### config.mk
export PLATFORM = asap7
export DESIGN_NAME = ws_frame_sched_flat
export DESIGN_NICKNAME = d
export VERILOG_FILES = /design/src/rtl/ws_frame_sched_pkg.sv /design/src/rtl/ws_frame_sched_if.sv /design/src/rtl/ws_frame_sched_timer.sv /design/src/rtl/ws_frame_sched.sv /design/src/flat_wrapper.sv
export SDC_FILE = /design/constraint.sdc
export NUM_CORES = 1
export LEC_CHECK = 0
export ABC_AREA = 1
export BUFFER_PORTS_ARGS = -buffer_cell BUFx3_ASAP7_75t_R
export CORE_MARGIN = 1
export CORE_UTILIZATION = 60
export CORNER = TC
export CTS_CLUSTER_DIAMETER = 15
export DETAILED_ROUTE_END_ITERATION = 6
export PLACE_DENSITY = 0.88
export SLEW_MARGIN = 20
export SYNTH_ARGS = -nofsm -noshare
export SYNTH_HDL_FRONTEND = slang
export SYNTH_SLANG_ARGS = --single-unit
### constraint.sdc
# times in ps, capacitances in fF
create_clock -name clk -period 410 [get_ports clk]
set_input_delay 41 -clock clk [delete_from_list [all_inputs] [get_ports clk]]
set_output_delay 41 -clock clk [all_outputs]
set_load 10 [all_outputs]
### src/rtl/ws_frame_sched_pkg.sv
// Shared types and constants for the pixel-strip frame scheduler.
package ws_pkg;

  localparam int unsigned WS_MAX_STRIPS = 8;
  localparam int unsigned WS_LED_W      = 9;

  typedef enum logic [2:0] {
    IDLE,
    LAUNCH,
    GAP,
    SETTLE,
    DRAIN,
    SWAP
  } ws_state_e;

  // Rounds up so the frame rate never exceeds the requested one.
  function automatic int unsigned ws_frame_div(input int unsigned clk_hz,
                                               input int unsigned frame_hz);
    return (clk_hz + frame_hz - 1) / frame_hz;
  endfunction

endpackage

### src/rtl/ws_frame_sched_if.sv
// Scheduler-to-transmitter bank bus: start pulses, bank select, LED counts, busy.
interface ws_frame_sched_if #(
  parameter int unsigned NUM_STRIPS = ws_pkg::WS_MAX_STRIPS,
  parameter int unsigned LED_W      = ws_pkg::WS_LED_W
);

  logic [NUM_STRIPS-1:0]       strip_busy;
  logic [NUM_STRIPS-1:0]       strip_start;
  logic                        strip_bank;
  logic [NUM_STRIPS*LED_W-1:0] strip_leds;

  modport master (
    input  strip_busy,
    output strip_start,
    output strip_bank,
    output strip_leds
  );

  modport slave (
    output strip_busy,
    input  strip_start,
    input  strip_bank,
    input  strip_leds
  );

endinterface

### src/rtl/ws_frame_sched_timer.sv
// Free-running frame counter; tick is high while the count sits at FRAME_DIV-1.
module ws_frame_timer #(
  parameter int unsigned FRAME_DIV = 333334
) (
  input  logic clk,
  input  logic rst,
  output logic tick
);

  localparam int unsigned   CW   = $clog2(FRAME_DIV);
  localparam logic [CW-1:0] LAST = CW'(FRAME_DIV - 1);

  logic [CW-1:0] cnt;

  always_ff @(posedge clk) begin
    if (rst)               cnt <= '0;
    else if (cnt == LAST)  cnt <= '0;
    else                   cnt <= cnt + CW'(1);
  end

  assign tick = (cnt == LAST);

endmodule

### src/rtl/ws_frame_sched.sv
// Frame scheduler: staggered strip start pulses, between-frame bank swaps,
// overrun/skip accounting.
module ws_frame_sched
  import ws_pkg::*;
#(
  parameter int unsigned NUM_STRIPS = WS_MAX_STRIPS,
  parameter int unsigned LED_W      = WS_LED_W,
  parameter int unsigned FRAME_DIV  = ws_frame_div(20_000_000, 60),
  parameter int unsigned STAGGER    = 4
) (
  input  logic             clk,
  input  logic             rst,
  input  logic             cfg_wr,
  input  logic [2:0]       cfg_strip,
  input  logic             cfg_en,
  input  logic [LED_W-1:0] cfg_leds,
  input  logic             swap_req,
  output logic             swap_ack,
  ws_frame_sched_if.master strip,
  output logic             frame_tick,
  output logic             overrun,
  input  logic             overrun_clr,
  output logic [7:0]       skip_cnt,
  output logic             active
);

  localparam int unsigned   IW       = $clog2(WS_MAX_STRIPS);
  localparam logic [IW-1:0] LAST_IDX = IW'(NUM_STRIPS - 1);
  localparam logic [7:0]    GAP_LAST = 8'((STAGGER == 0) ? 0 : STAGGER - 1);

  ws_state_e state, next_state;
  logic [IW-1:0] idx, idx_next;
  logic [7:0]    wait_cnt, wait_next;

  logic [NUM_STRIPS-1:0] st_en, act_en, act_mask, sel, start_vec, started;
  logic [LED_W-1:0]      st_leds  [NUM_STRIPS];
  logic [LED_W-1:0]      act_leds [NUM_STRIPS];

  logic tick, busy_hit, launch_ok, last, skip, swap_fire, pending_swap, bank;

  ws_frame_timer #(.FRAME_DIV(FRAME_DIV)) u_timer (
    .clk  (clk),
    .rst  (rst),
    .tick (tick)
  );

  always_comb begin
    sel      = '0;
    act_mask = '0;
    for (int unsigned i = 0; i < NUM_STRIPS; i++) begin
      sel[i]      = (idx == IW'(i));
      act_mask[i] = act_en[i] && (act_leds[i] != '0);
    end
  end

  assign busy_hit  = |(strip.strip_busy & act_mask);
  assign launch_ok = |(sel & act_mask);
  assign last      = (idx == LAST_IDX);
  assign skip      = tick && ((state != IDLE) || busy_hit);
  assign swap_fire = (state == SWAP) && (pending_swap || swap_req);

  always_comb begin
    next_state = state;
    idx_next   = idx;
    wait_next  = wait_cnt;
    start_vec  = '0;
    unique case (state)
      IDLE: begin
        if (tick && !busy_hit) begin
          next_state = LAUNCH;
          idx_next   = '0;
        end
      end
      LAUNCH: begin
        if (launch_ok) start_vec = sel;
        // A zero stagger skips GAP entirely so starts land on consecutive cycles.
        if (launch_ok && STAGGER != 0) begin
          next_state = GAP;
          wait_next  = '0;
        end else if (last) begin
          next_state = SETTLE;
          wait_next  = '0;
        end else begin
          idx_next = idx + IW'(1);
        end
      end
      GAP: begin
        if (wait_cnt == GAP_LAST) begin
          if (last) begin
            next_state = SETTLE;
            wait_next  = '0;
          end else begin
            next_state = LAUNCH;
            idx_next   = idx + IW'(1);
          end
        end else begin
          wait_next = wait_cnt + 8'd1;
        end
      end
      SETTLE: begin
        if (wait_cnt == 8'd1) next_state = DRAIN;
        else                  wait_next  = wait_cnt + 8'd1;
      end
      DRAIN: begin
        if ((strip.strip_busy & started) == '0) next_state = SWAP;
      end
      SWAP: next_state = IDLE;
      default: next_state = IDLE;
    endcase
  end

  always_ff @(posedge clk) begin
    if (rst) begin
      state    <= IDLE;
      idx      <= '0;
      wait_cnt <= '0;
    end else begin
      state    <= next_state;
      idx      <= idx_next;
      wait_cnt <= wait_next;
    end
  end

  always_ff @(posedge clk) begin
    if (rst) begin
      started      <= '0;
      pending_swap <= 1'b0;
      bank         <= 1'b0;
      overrun      <= 1'b0;
      skip_cnt     <= '0;
    end else begin
      if (state == IDLE && next_state == LAUNCH) started <= '0;
      else                                       started <= started | start_vec;

      // A request landing in the SWAP cycle is consumed by that same swap.
      if (state == SWAP)  pending_swap <= 1'b0;
      else if (swap_req)  pending_swap <= 1'b1;
      if (swap_fire)      bank         <= ~bank;

      if (overrun_clr) begin
        overrun  <= 1'b0;
        skip_cnt <= '0;
      end else if (skip) begin
        overrun <= 1'b1;
        if (skip_cnt != 8'hFF) skip_cnt <= skip_cnt + 8'd1;
      end
    end
  end

  always_ff @(posedge clk) begin
    if (rst) begin
      st_en  <= '0;
      act_en <= '0;
      for (int unsigned i = 0; i < NUM_STRIPS; i++) begin
        st_leds[i]  <= '0;
        act_leds[i] <= '0;
      end
    end else begin
      for (int unsigned i = 0; i < NUM_STRIPS; i++) begin
        if (cfg_wr && cfg_strip == 3'(i)) begin
          st_en[i]   <= cfg_en;
          st_leds[i] <= cfg_leds;
        end
      end
      if (tick && state == IDLE) begin
        act_en <= st_en;
        for (int unsigned i = 0; i < NUM_STRIPS; i++) act_leds[i] <= st_leds[i];
      end
    end
  end

  always_comb begin
    strip.strip_leds = '0;
    for (int unsigned i = 0; i < NUM_STRIPS; i++) strip.strip_leds[i*LED_W +: LED_W] = act_leds[i];
  end

  assign strip.strip_start = start_vec;
  assign strip.strip_bank  = bank;
  assign swap_ack          = swap_fire;
  assign frame_tick        = tick;
  assign active            = (state != IDLE);

endmodule

### src/flat_wrapper.sv
// flat-port wrapper written by rule: the top's interface ports become plain ports
module ws_frame_sched_flat import ws_pkg::*;
#(
  parameter int unsigned NUM_STRIPS = WS_MAX_STRIPS,
  parameter int unsigned LED_W      = WS_LED_W,
  parameter int unsigned FRAME_DIV  = ws_frame_div(20_000_000, 60),
  parameter int unsigned STAGGER    = 4
)
  (clk, rst, cfg_wr, cfg_strip, cfg_en, cfg_leds, swap_req, swap_ack, frame_tick, overrun, overrun_clr, skip_cnt, active, strip_strip_busy, strip_strip_start, strip_strip_bank, strip_strip_leds);
  ws_frame_sched_if #(.NUM_STRIPS(NUM_STRIPS), .LED_W(LED_W)) strip_i ();
  input  logic clk;
  input  logic rst;
  input  logic cfg_wr;
  input  logic [2:0] cfg_strip;
  input  logic cfg_en;
  input  logic [LED_W-1:0] cfg_leds;
  input  logic swap_req;
  output logic swap_ack;
  output logic frame_tick;
  output logic overrun;
  input  logic overrun_clr;
  output logic [7:0] skip_cnt;
  output logic active;
  input wire logic [$bits(strip_i.strip_busy)-1:0] strip_strip_busy;
  output wire logic [$bits(strip_i.strip_start)-1:0] strip_strip_start;
  output wire logic [$bits(strip_i.strip_bank)-1:0] strip_strip_bank;
  output wire logic [$bits(strip_i.strip_leds)-1:0] strip_strip_leds;
  assign strip_i.strip_busy = strip_strip_busy;
  assign strip_strip_start = strip_i.strip_start;
  assign strip_strip_bank = strip_i.strip_bank;
  assign strip_strip_leds = strip_i.strip_leds;
  ws_frame_sched #(.NUM_STRIPS(NUM_STRIPS), .LED_W(LED_W), .FRAME_DIV(FRAME_DIV), .STAGGER(STAGGER)) u_core (.clk(clk), .rst(rst), .cfg_wr(cfg_wr), .cfg_strip(cfg_strip), .cfg_en(cfg_en), .cfg_leds(cfg_leds), .swap_req(swap_req), .swap_ack(swap_ack), .strip(strip_i), .frame_tick(frame_tick), .overrun(overrun), .overrun_clr(overrun_clr), .skip_cnt(skip_cnt), .active(active));
endmodule
# After elaboration in Yosys (flattened, before gate mapping)
# Memory sizes are Yosys's and may differ from the RTL's.
# Cells that the tools add are included.
# word_totals
ff_bits	68
ram_bits	144
output_inout_bits	93
memories	2
# classes
add_sub_neg	4
eq_ne	28
muxes	65
n_bitwise	21
n_reduce_logical	48
# memory_table
memory	words	word_bits	read_ports	rd_ports_with_merged_regs	wr	line_no	text
u_core.act_leds	8	9	8	0	8	ws_frame_sched.sv:37	logic [LED_W-1:0] act_leds [NUM_STRIPS];
u_core.st_leds	8	9	8	0	8	ws_frame_sched.sv:36	logic [LED_W-1:0] st_leds [NUM_STRIPS];
# ops
op	n
$mux 9	16
$reduce_bool 9->1	8
$mux 8	6
$eq 3x3->1 const B	10
$mux 3	10
$mux 1	29
$and 8x8->8	3
$pmux 8 s3	1
$logic_and 1x1->1	21
$add 19x1->19 const B	1
$eq 19x19->1 const B	1
$eq 3x2->1 const B	6
$add 8x1->8 const B	2
$or 1x1->1	16
$reduce_or 8->1	2
$pmux 3 s5	1
$eq 3x1->1 const B	4
$logic_not 3->1	3
$pmux 3 s3	1
$reduce_bool 3->1	3
$eq 8x1->1 const B	1
$eq 8x2->1 const B	1
$logic_not 8->1	1
$ne 8x8->1 const B	1
11 further kinds	18

# Longest topological paths before layout
# Gate-level depths: netlist of the first run.
# An unclocked memory read counts as a cell.
# logic_depth
ltp_word	12
mapped_depth	11
depth_no_buf	11

# Modules after synthesis
# From an unflattened synthesis of the first run, not the netlist that was laid out.
# unflattened
cells_unflattened	1068
hier_area_um2	141.601
# by_module_without_submodules
mod	n_inst	cells_per_inst	area_per_inst_um2	seq_area_each_um2
ws_frame_sched	1	909	121.306	56.279
ws_frame_timer	1	159	20.295	5.540

# Worst setup path after synthesis of the first run
# Ideal clock, no wire load.
# synth_timing
path_kind	reg-to-reg
start	mem u_core.act_leds[0][14] in the netlist's numbering
end	reg u_core.skip_cnt[7]
setup_time_ps	21.0
arrival_time_ps	271.8
required_time_ps	389.0
setup_slack_ps	117.1
path_stages_with_launch	11
path_buffers	0
period_less_slack_ps	292.9
path_cell_list	DFFHQNx1 INVx2 NOR3x1 AOI21x1 NAND2x1 NAND2x1 NOR2x1 NAND2x2 OAI21x1 OA21x2 NOR2x1
# synth_lines
item	line_no	text
start, declared	ws_frame_sched.sv:37	
end signal, assigned	ws_frame_sched.sv:145	if (skip_cnt != 8'hFF) skip_cnt <= skip_cnt + 8'd1;
end, declared	ws_frame_sched.sv:23	output logic [7:0] skip_cnt,

# Worst setup path after layout of the first run
# layout_timing
start	reg u_core.state[0]
end	out strip_strip_start[5]
# layout_via
elab_chain_cells	2
# layout_rtl
item	line_no	text
start, declared	ws_frame_sched.sv:31	ws_state_e state, next_state;
start signal, assigned	ws_frame_sched.sv:118	state <= next_state;
$eq 3x1->1	ws_frame_sched.sv:67	unique case (state)
$mux 8	ws_frame_sched.sv:67	
end, declared	flat_wrapper.sv:25	output wire logic [$bits(strip_i.strip_start)-1:0] strip_strip_start;
# Every way passes these cells.

==> flow_metrics.py, run 1 <==
metrics = {
    "place": {
        "portBuffers": 118,
        "hpwl_mm": 1.88,
        "gp_congestion": 0.587,
        "place_area_sq_um": 147,
        "dpl.cell_count": 1223,
        "preCtsSetupSlack_ps": 101,
    },
    "setup_path": {
        "worstPathRequired_ps": 369,
        "critPathSlowestCell": "DFFHQNx1",
        "crit_fanout": 9,
        "end_kind": "output pin",
        "crit_type": "flip-flop to output pin",
        "crit_path_cell_trace": "INVx1 -> AND3x1 -> INVx2 -> NOR2x1 -> BUFx3",
        "critPathLaunchType": "flip-flop",
        "cp_data_arrival_time_ps": 334,
        "critPathMaxStageDelay_ps": 68,
    },
    "clock_tree": {
        "numClockSinks": 212,
        "path_clk_slew_ps": 16,
        "postCtsSetupRepairBufs": 0,
        "cts_tree": "done",
        "cts_resized": 0,
        "cts_buffers": 25,
        "cts-root-buf": "BUFx4",
        "clk_latency_ps": 95,
        "cts_hold_buffers": 26,
        "ctsLongestPathBuffers": 3,
        "h-tree-depth": 1,
    },
    "timing": {
        "final-setup-viol-count": 0,
        "finalCritPeriodShare": 0.915,
        "worst_clock_skew_ps": 7.83,
        "rsz0062_at_grt": "no",
        "maxSlewViolCount": 0,
        "fin_tns_setup_ps": 0,
        "layout_min_cycle_time_ps": 375,
        "fmax_mhz": 2670,
        "tightestPinTransition_ps": 147,
        "finalHoldViolations": 0,
        "maxSlewHeadroom": 0.541,
        "fin_ws_ps": 35.1,
        "holdWs_ps": 4.82,
    },
    "yosys": {
        "yosys_warnings": 1,
        "synthArstFlopShare": 0,
        "synthTopCellsByArea": "DFFHQNx1, AO22x1, INVx1, NAND2x1, NOR2x1",
        "ys.flop_type": "DFFHQNx1",
        "synth-seq-area-share": 0.457,
        "synth_cell_types": 36,
        "netlist_area_sq_um": 135,
        "syn_nets": 1044,
        "synth_top_area_cell": "DFFHQNx1",
        "yosysMostFrequentCell": "DFFHQNx1",
        "synthTopCellsByCount": "DFFHQNx1, INVx1, AO22x1",
        "synthCells": 1018,
        "synth_top_area_share": 0.457,
        "synth_area_per_cell_sq_um": 0.133,
        "yosys_register_bits": 212,
    },
    "detailed_routing": {
        "wl_per_cell_um": 2.12,
        "dr.pass1.iters": 4,
        "ant_nets": 0,
        "drt_wl_total_mm": 2.75,
        "drtIter0Drc": 262,
        "vias_per_cell": 7.34,
        "remaining_drc_errors": 0,
        "vias": 9515,
    },
    "run_status": {
        "status": "finished, final reports clean",
    },
    "cells_and_area": {
        "drive_gt1_frac": 0.269,
        "area_growth_pct": 15.4,
        "final_core_util": 0.702,
        "antenna_cells": 0,
        "fin_nets": 1196,
        "stdcell_count": 1296,
        "postLayoutCellArea_sq_um": 156,
        "nFillCells": 1048,
    },
    "global_routing": {
        "grt_pass1_vias": 8410,
        "overflow": 0,
        "grt_start_max_net_pins": 55,
        "grt_first_pass_wirelength_mm": 4.25,
        "track_usage": 0.113,
    },
    "power_and_ir_drop": {
        "p_per_area_nw_per_um2": 7640,
        "seq_power_share": 0.525,
        "pwr-share-comb": 0.039,
        "power.total_mw": 1.19,
        "p_leak_nw": 150,
        "irDropWorstVdd_v": 0.00320,
        "p_sw_mw": 0.247,
        "power_switching_share": 0.207,
        "intPower_mw": 0.944,
        "clkPwrFrac": 0.436,
    },
    "die": {
        "die_h_um": 17.0,
        "initial_core_util": 0.609,
        "dieArea_sq_um": 289,
        "num_io_pins": 119,
        "chipWidth_um": 17.0,
        "core-area_sq_um": 222,
        "rows": 55,
    },
    "flow_run": {
        "maxCapViolCount": 0,
    },
    "hold_path": {
        "hold_path.class": "input port to flip-flop",
    },
}
==> state kept, by name (all words and copies together) (netlist names) <==
register                 flops
u_core.idx                   3
u_core.u_timer.cnt          19
u_core.st_leds              72
u_core.state                 3
u_core.wait_cnt              8
u_core.strip.strip_bank      1
u_core.act_en                8
u_core.pending_swap          1
u_core.skip_cnt              8
u_core.overrun               1
u_core.started               8
u_core.st_en                 8
u_core.act_leds             72
==> cell usage in the layout, fill, tap and decap left out, drive strengths merged, types with 9 or more instances in the layout <==
cell,instances
INV,229
OA21,17
AND3,58
BUF,195
OR3,12
DFFHQN,212
AND2,30
NOR2,61
NAND2,68
OAI21,15
AO21,38
AOI21,36
OA211,9
NAND3,18
AO22,141
==> final cells by class <==
type / count / area (sq um) / share of cell area
multi-input cells: 550 / 61.0 / 0.391
clock buffers: 42 / 6.63 / 0.0425
clock inverters: 1 / 0.0729 / 0.000467
flip-flops and latches: 212 / 61.8 / 0.396
inverters: 228 / 10.2 / 0.0657
well taps: 110 / 3.21 / 0.0206
repair buffers: 153 / 13.0 / 0.0834
==> cell families (layout without fill, tap and decap cells) <==
family                 Yosys count  in the layout  synth area share
AND/OR/NAND/NOR                270            270             0.195
XOR/XNOR                        10             10            0.0119
buffers and inverters          256            424            0.0911
flip-flops                     212            212             0.457
AO/OA/AOI/OAI                  270            270             0.244
==> critical path: cells and delay by family (launching register included) <==
family	cells	cell delay, ps
buffers and inverters	3	97
DFF	1	68
and+or+nand+nor	2	72
==> power groups by stage <==
stage | Combinational, mW | Clock [mW] | Sequential [mW]
6_report | 0.0468 | 0.520 | 0.625
5_1_grt | 0.0486 | 0.540 | 0.624
4_1_cts | 0.0454 | 0.520 | 0.626
3_5_place_dp | 0.0405 | 0 | 0.645
3_3_place_gp | 0.0402 | 0 | 0.645
2_1_floorplan | 0.0258 | 0 | 0.645
==> layer usage <==
metal / part of all wire / wire (um) / vias up / GRT usage
M5: 0.047 / 128 / 0 / 0.0298
M7: 0 / 0 / - / 0
M6: 0 / 0 / 0 / 0
M3: 0.46 / 1260 / 709 / 0.216
M2: 0.35 / 964 / 5004 / 0.274
M4: 0.14 / 393 / 123 / 0.0334
M1: - / - / 3679 / -
==> path summary, 6_finish.rpt <==
| path | startpoint | slack, ps | to | cells after the start |
|---|---|---|---|---|
| worst max-delay path | u_core.state[0] | 35 | strip_strip_start[5] | 5 |
| worst min-delay path | cfg_leds[6] | 5 | u_core.st_leds[0][69] | 4 |
| worst max register to register | u_core.u_timer.cnt[2] | 90 | u_core.act_leds[1][0] | 7 |
| worst min register to register | u_core.st_leds[0][0] | 58 | u_core.act_leds[0][0] | 2 |
Note: power is estimated with default switching activity, not from simulation.
==> inputs of run 2 (changes only) <==
--- a/config.mk
+++ b/config.mk
@@ -11,5 +11,5 @@
 export CORE_UTILIZATION = 60
 export CORNER = TC
-export CTS_CLUSTER_DIAMETER = 15
+export CTS_BUF_LIST = BUFx4_ASAP7_75t_R BUFx8_ASAP7_75t_R BUFx16f_ASAP7_75t_R
 export DETAILED_ROUTE_END_ITERATION = 6
 export PLACE_DENSITY = 0.88
==> constraint.sdc (replaced) <==
# times in ps, capacitances in fF
create_clock -name clk -period 410 [get_ports clk]
set_input_delay 82 -clock clk [delete_from_list [all_inputs] [get_ports clk]]
set_output_delay 82 -clock clk [all_outputs]
set_load 10 [all_outputs]
==> run 2 against run 1 <==
Against the previous run:
- utilization is 0.71 points lower
- clock-buffer cell count decreased by 5
- sequential power about the same
- clock power decreased by 2%
- critical path depth rose by 1
- non-clock buffer count shrank 27
- critical path type unchanged
- largest cell class unchanged
- largest power group unchanged
- highest routed layer unchanged
==> flow_metrics.py, run 2 (same netlist as run 1, synthesis figures left out) <==
metrics = {
    "timing": {
        "maxSlewHeadroom": 0.519,
        "final-setup-viol-count": 0,
        "tightestPinTransition_ps": 154,
        "worst_clock_skew_ps": 9.00,
        "finalHoldViolations": 0,
        "finalCritPeriodShare": 0.972,
        "fin_tns_setup_ps": 0,
        "layout_min_cycle_time_ps": 398,
        "rsz0062_at_grt": "no",
        "maxSlewViolCount": 0,
        "fin_ws_ps": 11.6,
        "fmax_mhz": 2510,
    },
    "global_routing": {
        "grt_first_pass_wirelength_mm": 4.13,
        "track_usage": 0.109,
        "grt_pass1_vias": 8469,
        "grt_start_max_net_pins": 55,
        "overflow": 0,
    },
    "die": {
        "die_h_um": 17.0,
        "rows": 55,
        "initial_core_util": 0.609,
        "core-area_sq_um": 222,
        "chipWidth_um": 17.0,
        "num_io_pins": 119,
        "dieArea_sq_um": 289,
    },
    "cells_and_area": {
        "multiInputGateArea_sq_um": 61.1,
        "drive_gt1_frac": 0.256,
        "reg_top3": "u_core.act_leds: 72 flops, u_core.st_leds: 72 flops, u_core.u_timer.cnt: 19 flops",
        "regArea_sq_um": 61.8,
        "fin_nets": 1169,
        "final_common_cell": "DFFHQNx1",
        "mostFrequentLayoutCells": "DFFHQNx1, INVx1, BUFx3, AO22x1, NAND2x1",
        "nFillCells": 1040,
        "stdcell_count": 1272,
        "antenna_cells": 0,
        "area_growth_pct": 14.3,
    },
    "power_and_ir_drop": {
        "p_leak_nw": 149,
        "p_per_area_nw_per_um2": 7610,
        "irDropWorstVdd_v": 0.00323,
    },
    "setup_path": {
        "crit_type": "flip-flop to output pin",
        "worstPathRequired_ps": 328,
        "crit_path_cell_trace": "INVx1 -> NOR2x1 -> AND3x1 -> AND4x1 -> AND2x4 -> BUFx3",
        "critPathSlowestCell": "DFFHQNx1",
        "critPathMaxStageDelay_ps": 62,
        "crit_start": "u_core.u_timer.cnt[1]",
        "cp_data_arrival_time_ps": 316,
        "reg2reg_from": "u_core.state[0]",
        "crit_fanout": 4,
        "critPathLaunchType": "flip-flop",
        "end_kind": "output pin",
    },
    "detailed_routing": {
        "vias_per_cell": 7.27,
        "dr.pass1.iters": 3,
        "wl_m4_um": 319,
        "dr.max_layer_used": "M5",
        "m3_length_mm": 1.28,
        "drtIter0Drc": 201,
        "vias": 9247,
        "ant_nets": 0,
        "wl_per_cell_um": 2.08,
        "drt_wl_total_mm": 2.65,
        "wl_m2_um": 961,
        "remaining_drc_errors": 0,
    },
    "place": {
        "dpl.cell_count": 1224,
        "gp_congestion": 0.580,
        "preCtsSetupSlack_ps": 93.8,
        "portBuffers": 118,
        "hpwl_mm": 1.91,
    },
    "clock_tree": {
        "clk_latency_ps": 100,
        "path_clk_slew_ps": 17,
        "cts-root-buf": "BUFx4",
        "h-tree-depth": 1,
        "cts_hold_buffers": 0,
        "cts_tree": "done",
        "numClockSinks": 212,
        "ctsLongestPathBuffers": 3,
        "cts_buffers": 25,
    },
    "hold_path": {
        "hold_path.class": "input port to flip-flop",
        "min_from": "cfg_leds[2]",
    },
    "flow_run": {
        "maxCapViolCount": 0,
    },
    "run_status": {
        "status": "finished, final reports clean",
    },
}
## run 2: cell types whose count changed in the layout (fill, tap and decap cells not counted), sizes merged
| cell | previous run | this run |
|---|---|---|
| INV | 229 | 236 |
| CKINVDC | 0 | 1 |
| BUF | 195 | 163 |
## run 2: per-stage QoR
| stage | area [sq um] | hold slack [ps] | util | power [mW] |
|---|---|---|---|---|
| 3_5_place_dp | 147 | 62.5 | 0.663 | 0.686 |
| 2_1_floorplan | 135 | 61.2 | - | 0.671 |
| 4_1_cts | 154 | 11.7 | 0.694 | 1.18 |
| 5_1_grt | 154 | 8.61 | 0.695 | 1.20 |
| 6_report | 154 | 13.6 | 0.695 | 1.18 |
| 3_3_place_gp | 147 | 62.2 | 0.663 | 0.686 |
## run 2: critical path: cells and delay by family (launching register included)
family / cells / cell delay (ps)
AND/OR/NAND/NOR: 4 / 102
buffers and inverters: 2 / 54
flip-flops: 1 / 62
## run 2: path summary, 6_finish.rpt
path	cells after the start	endpoint	slack, ps
min	2	u_core.st_leds[0][38]	14
max	6	frame_tick	12
min reg2reg	2	u_core.act_en[3]	57
max reg2reg	6	u_core.act_leds[1][11]	75
## run 2: report_power, final
part	total [mW]	switching [mW]	internal, mW	leakage (nW)
Sequential	0.625	0.00230	0.622	46.5
Combinational	0.0412	0.0270	0.0140	93.7
Clock	0.510	0.226	0.284	8.73
Total	1.18	0.256	0.920	149
## run 2: cell type report
type / count / area share
sequential: 212 / 0.400
clock inverter: 9 / 0.00576
timing repair buffer: 126 / 0.0721
clock buffer: 37 / 0.0386
multi-input combinational: 550 / 0.396
inverter: 228 / 0.0666
tap: 110 / 0.0208
## run 2: what timing repair did
item / CTS / global route
setup endpoints to repair: 8 / 8
gates resized for setup: 2 / 2
setup buffers: 0 / 2
endpoints found under the hold margin: 0 / 0
gates cloned: 0 / 0
## run 2: per-layer routing
| metal | track usage | up-vias |
|---|---|---|
| M7 | 0 | - |
| M6 | 0 | 0 |
| M5 | 0.0241 | 0 |
| M4 | 0.0269 | 103 |
| M3 | 0.218 | 577 |
| M2 | 0.264 | 4939 |
| M1 | - | 3628 |
==> inputs of run 3 (changes only) <==
CORE_UTILIZATION = 53   (was 60)
PLACE_DENSITY = 0.83   (was 0.88)
clock period = 340 ps   (was 410 ps; I/O delays follow)
==> run 3 against run 2 <==
Against the previous run:
- the run now ends with negative setup slack unresolved
- worst setup slack worse by 36 ps
- die area up 12%
- routed wire length up 1.6%
- combinational power up 29%
- global-route usage down 1.2 points
- via count up 2.3%
- clock skew up 1.0 ps
- sequential share of layout area down 1.2 points
- final cell count up 4.5%
- highest routed layer unchanged
==> flow_metrics.py, run 3 (same netlist as run 1, synthesis figures left out) <==
metrics = {
    "setup_path": {
        "critPathMostFrequentCell": "NOR2x1",
        "critical_path.top_delay_family": "simple AND/OR/NAND/NOR gates",
        "rr_worst_depth": 12,
        "end_kind": "output pin",
        "path_depth": 6,
        "crit_fanout": 3,
        "critPathSlowestCell": "DFFHQNx1",
        "worstPathRequired_ps": 272,
        "reg2reg_from": "u_core.act_leds[0][7]",
        "critPathLaunchType": "flip-flop",
        "crit_start": "u_core.act_leds[1][7]",
        "critPathMaxStageDelay_ps": 58,
        "crit_path_cell_trace": "NAND3x1 -> NOR2x1 -> AOI21x1 -> NAND2x1 -> NOR2x1 -> BUFx6f",
        "cp_data_arrival_time_ps": 296,
        "cp_num_buf_inv": 1,
        "crit_type": "flip-flop to output pin",
    },
    "detailed_routing": {
        "drt_wl_total_mm": 2.69,
        "wl_per_cell_um": 2.02,
        "remaining_drc_errors": 0,
        "drtIter0Drc": 230,
        "ant_nets": 0,
        "vias_per_cell": 7.12,
        "dr.pass1.iters": 4,
        "vias": 9456,
    },
    "cells_and_area": {
        "fin_nets": 1222,
        "area_growth_pct": 17.8,
        "final_core_util": 0.638,
        "antenna_cells": 0,
        "mostFrequentLayoutCells": "DFFHQNx1, INVx1, BUFx3, AO22x1, NAND2x1",
        "stdcell_count": 1329,
        "drive_gt1_frac": 0.298,
        "reg_top3": "u_core.act_leds: 72 flops, u_core.st_leds: 72 flops, u_core.u_timer.cnt: 19 flops",
        "postLayoutCellArea_sq_um": 159,
        "final_common_cell": "DFFHQNx1",
    },
    "power_and_ir_drop": {
        "p_leak_nw": 160,
        "power.total_mw": 1.34,
        "irDropWorstVdd_v": 0.00548,
        "p_per_area_nw_per_um2": 8410,
    },
    "die": {
        "dieArea_sq_um": 323,
        "rows": 58,
        "chipWidth_um": 18.0,
        "num_io_pins": 119,
        "initial_core_util": 0.542,
        "core-area_sq_um": 249,
        "die_h_um": 18.0,
    },
    "timing": {
        "fmax_mhz": 2750,
        "fin_tns_setup_ps": -150,
        "maxSlewViolCount": 0,
        "finalCritPeriodShare": 1.07,
        "fin_ws_ps": -23.9,
        "rsz0062_at_grt": "yes",
        "holdWs_ps": 17.4,
        "finalHoldViolations": 0,
        "tightestPinTransition_ps": 96.1,
        "maxSlewHeadroom": 0.700,
        "layout_min_cycle_time_ps": 364,
        "worst_clock_skew_ps": 10.0,
        "final-setup-viol-count": 9,
    },
    "clock_tree": {
        "clk_latency_ps": 100,
        "path_clk_slew_ps": 17,
        "numClockSinks": 212,
        "ctsLongestPathBuffers": 3,
        "cts-root-buf": "BUFx4",
        "h-tree-depth": 1,
        "cts_tree": "done",
        "cts_buffers": 25,
    },
    "global_routing": {
        "grt_first_pass_wirelength_mm": 4.14,
        "grt_start_max_net_pins": 81,
        "overflow": 0,
        "track_usage": 0.0969,
        "grt_pass1_vias": 8516,
    },
    "place": {
        "hpwl_mm": 1.88,
        "place_area_sq_um": 148,
        "preCtsSetupSlack_ps": 38.1,
        "gp_congestion": 0.564,
        "dpl.cell_count": 1232,
        "portBuffers": 118,
    },
    "run_status": {
        "violations": "negative setup slack",
        "status": "finished, violations left",
    },
    "hold_path": {
        "hold_path.class": "input port to flip-flop",
        "hold_depth": 3,
        "min_from": "cfg_strip[0]",
    },
    "flow_run": {
        "maxCapViolCount": 0,
    },
}
-- run 3: worst reg2reg max path, stage delays in order (launching register included) --
cell,delay (ps)
DFFHQNx1,59
NAND3x1,24
NOR2x1,17
AOI21x1,22
BUFx3,24
BUFx3,18
NAND2x1,10
NAND2x1,14
NOR2x1,16
NAND2x2,23
OAI21x1,35
OA21x2,35
NOR2x1,11
-- run 3: path summary, 6_finish.rpt --
path	end	slack (ps)
worst max-delay path	strip_strip_start[4]	-24
worst min register to register	u_core.act_leds[1][32]	56
worst min-delay path	u_core.st_leds[0][10]	17
worst max register to register	u_core.skip_cnt[7]	12
-- run 3: final cells by class --
| type | count | area [sq um] |
|---|---|---|
| fillers | 1192 | 90.2 |
| flip-flops and latches | 212 | 61.8 |
| multi-input cells | 550 | 61.7 |
| repair buffers | 179 | 16.3 |
| inverters | 228 | 10.4 |
| clock buffers | 27 | 4.43 |
| well taps | 116 | 3.38 |
| clock inverters | 17 | 1.12 |
-- run 3: report_power, final --
part	switching (mW)	internal (mW)
Clock	0.269	0.264
Sequential	0.00244	0.751
Combinational	0.0336	0.0193
-- run 3: routing by layer --
metal  wire length, um  vias to the layer above  global-route usage  share of wire
M2                1040                     5060               0.237           0.39
M3                1260                      553               0.191           0.47
M1                   -                     3732                   -              -
M6                   0                        0                   0              0
M4                 277                      111              0.0188           0.10
M7                   0                        -                   0              0
M5                 112                        0              0.0261          0.042
-- run 3: what timing repair did --
action                                  CTS  global route
endpoints found under the setup margin   11            11
pin swaps                                20            11
hold buffers                              7             3
resized for setup                        36            11
hold endpoints to repair                 23             8
setup buffers                            23            20
cloned                                    0             0
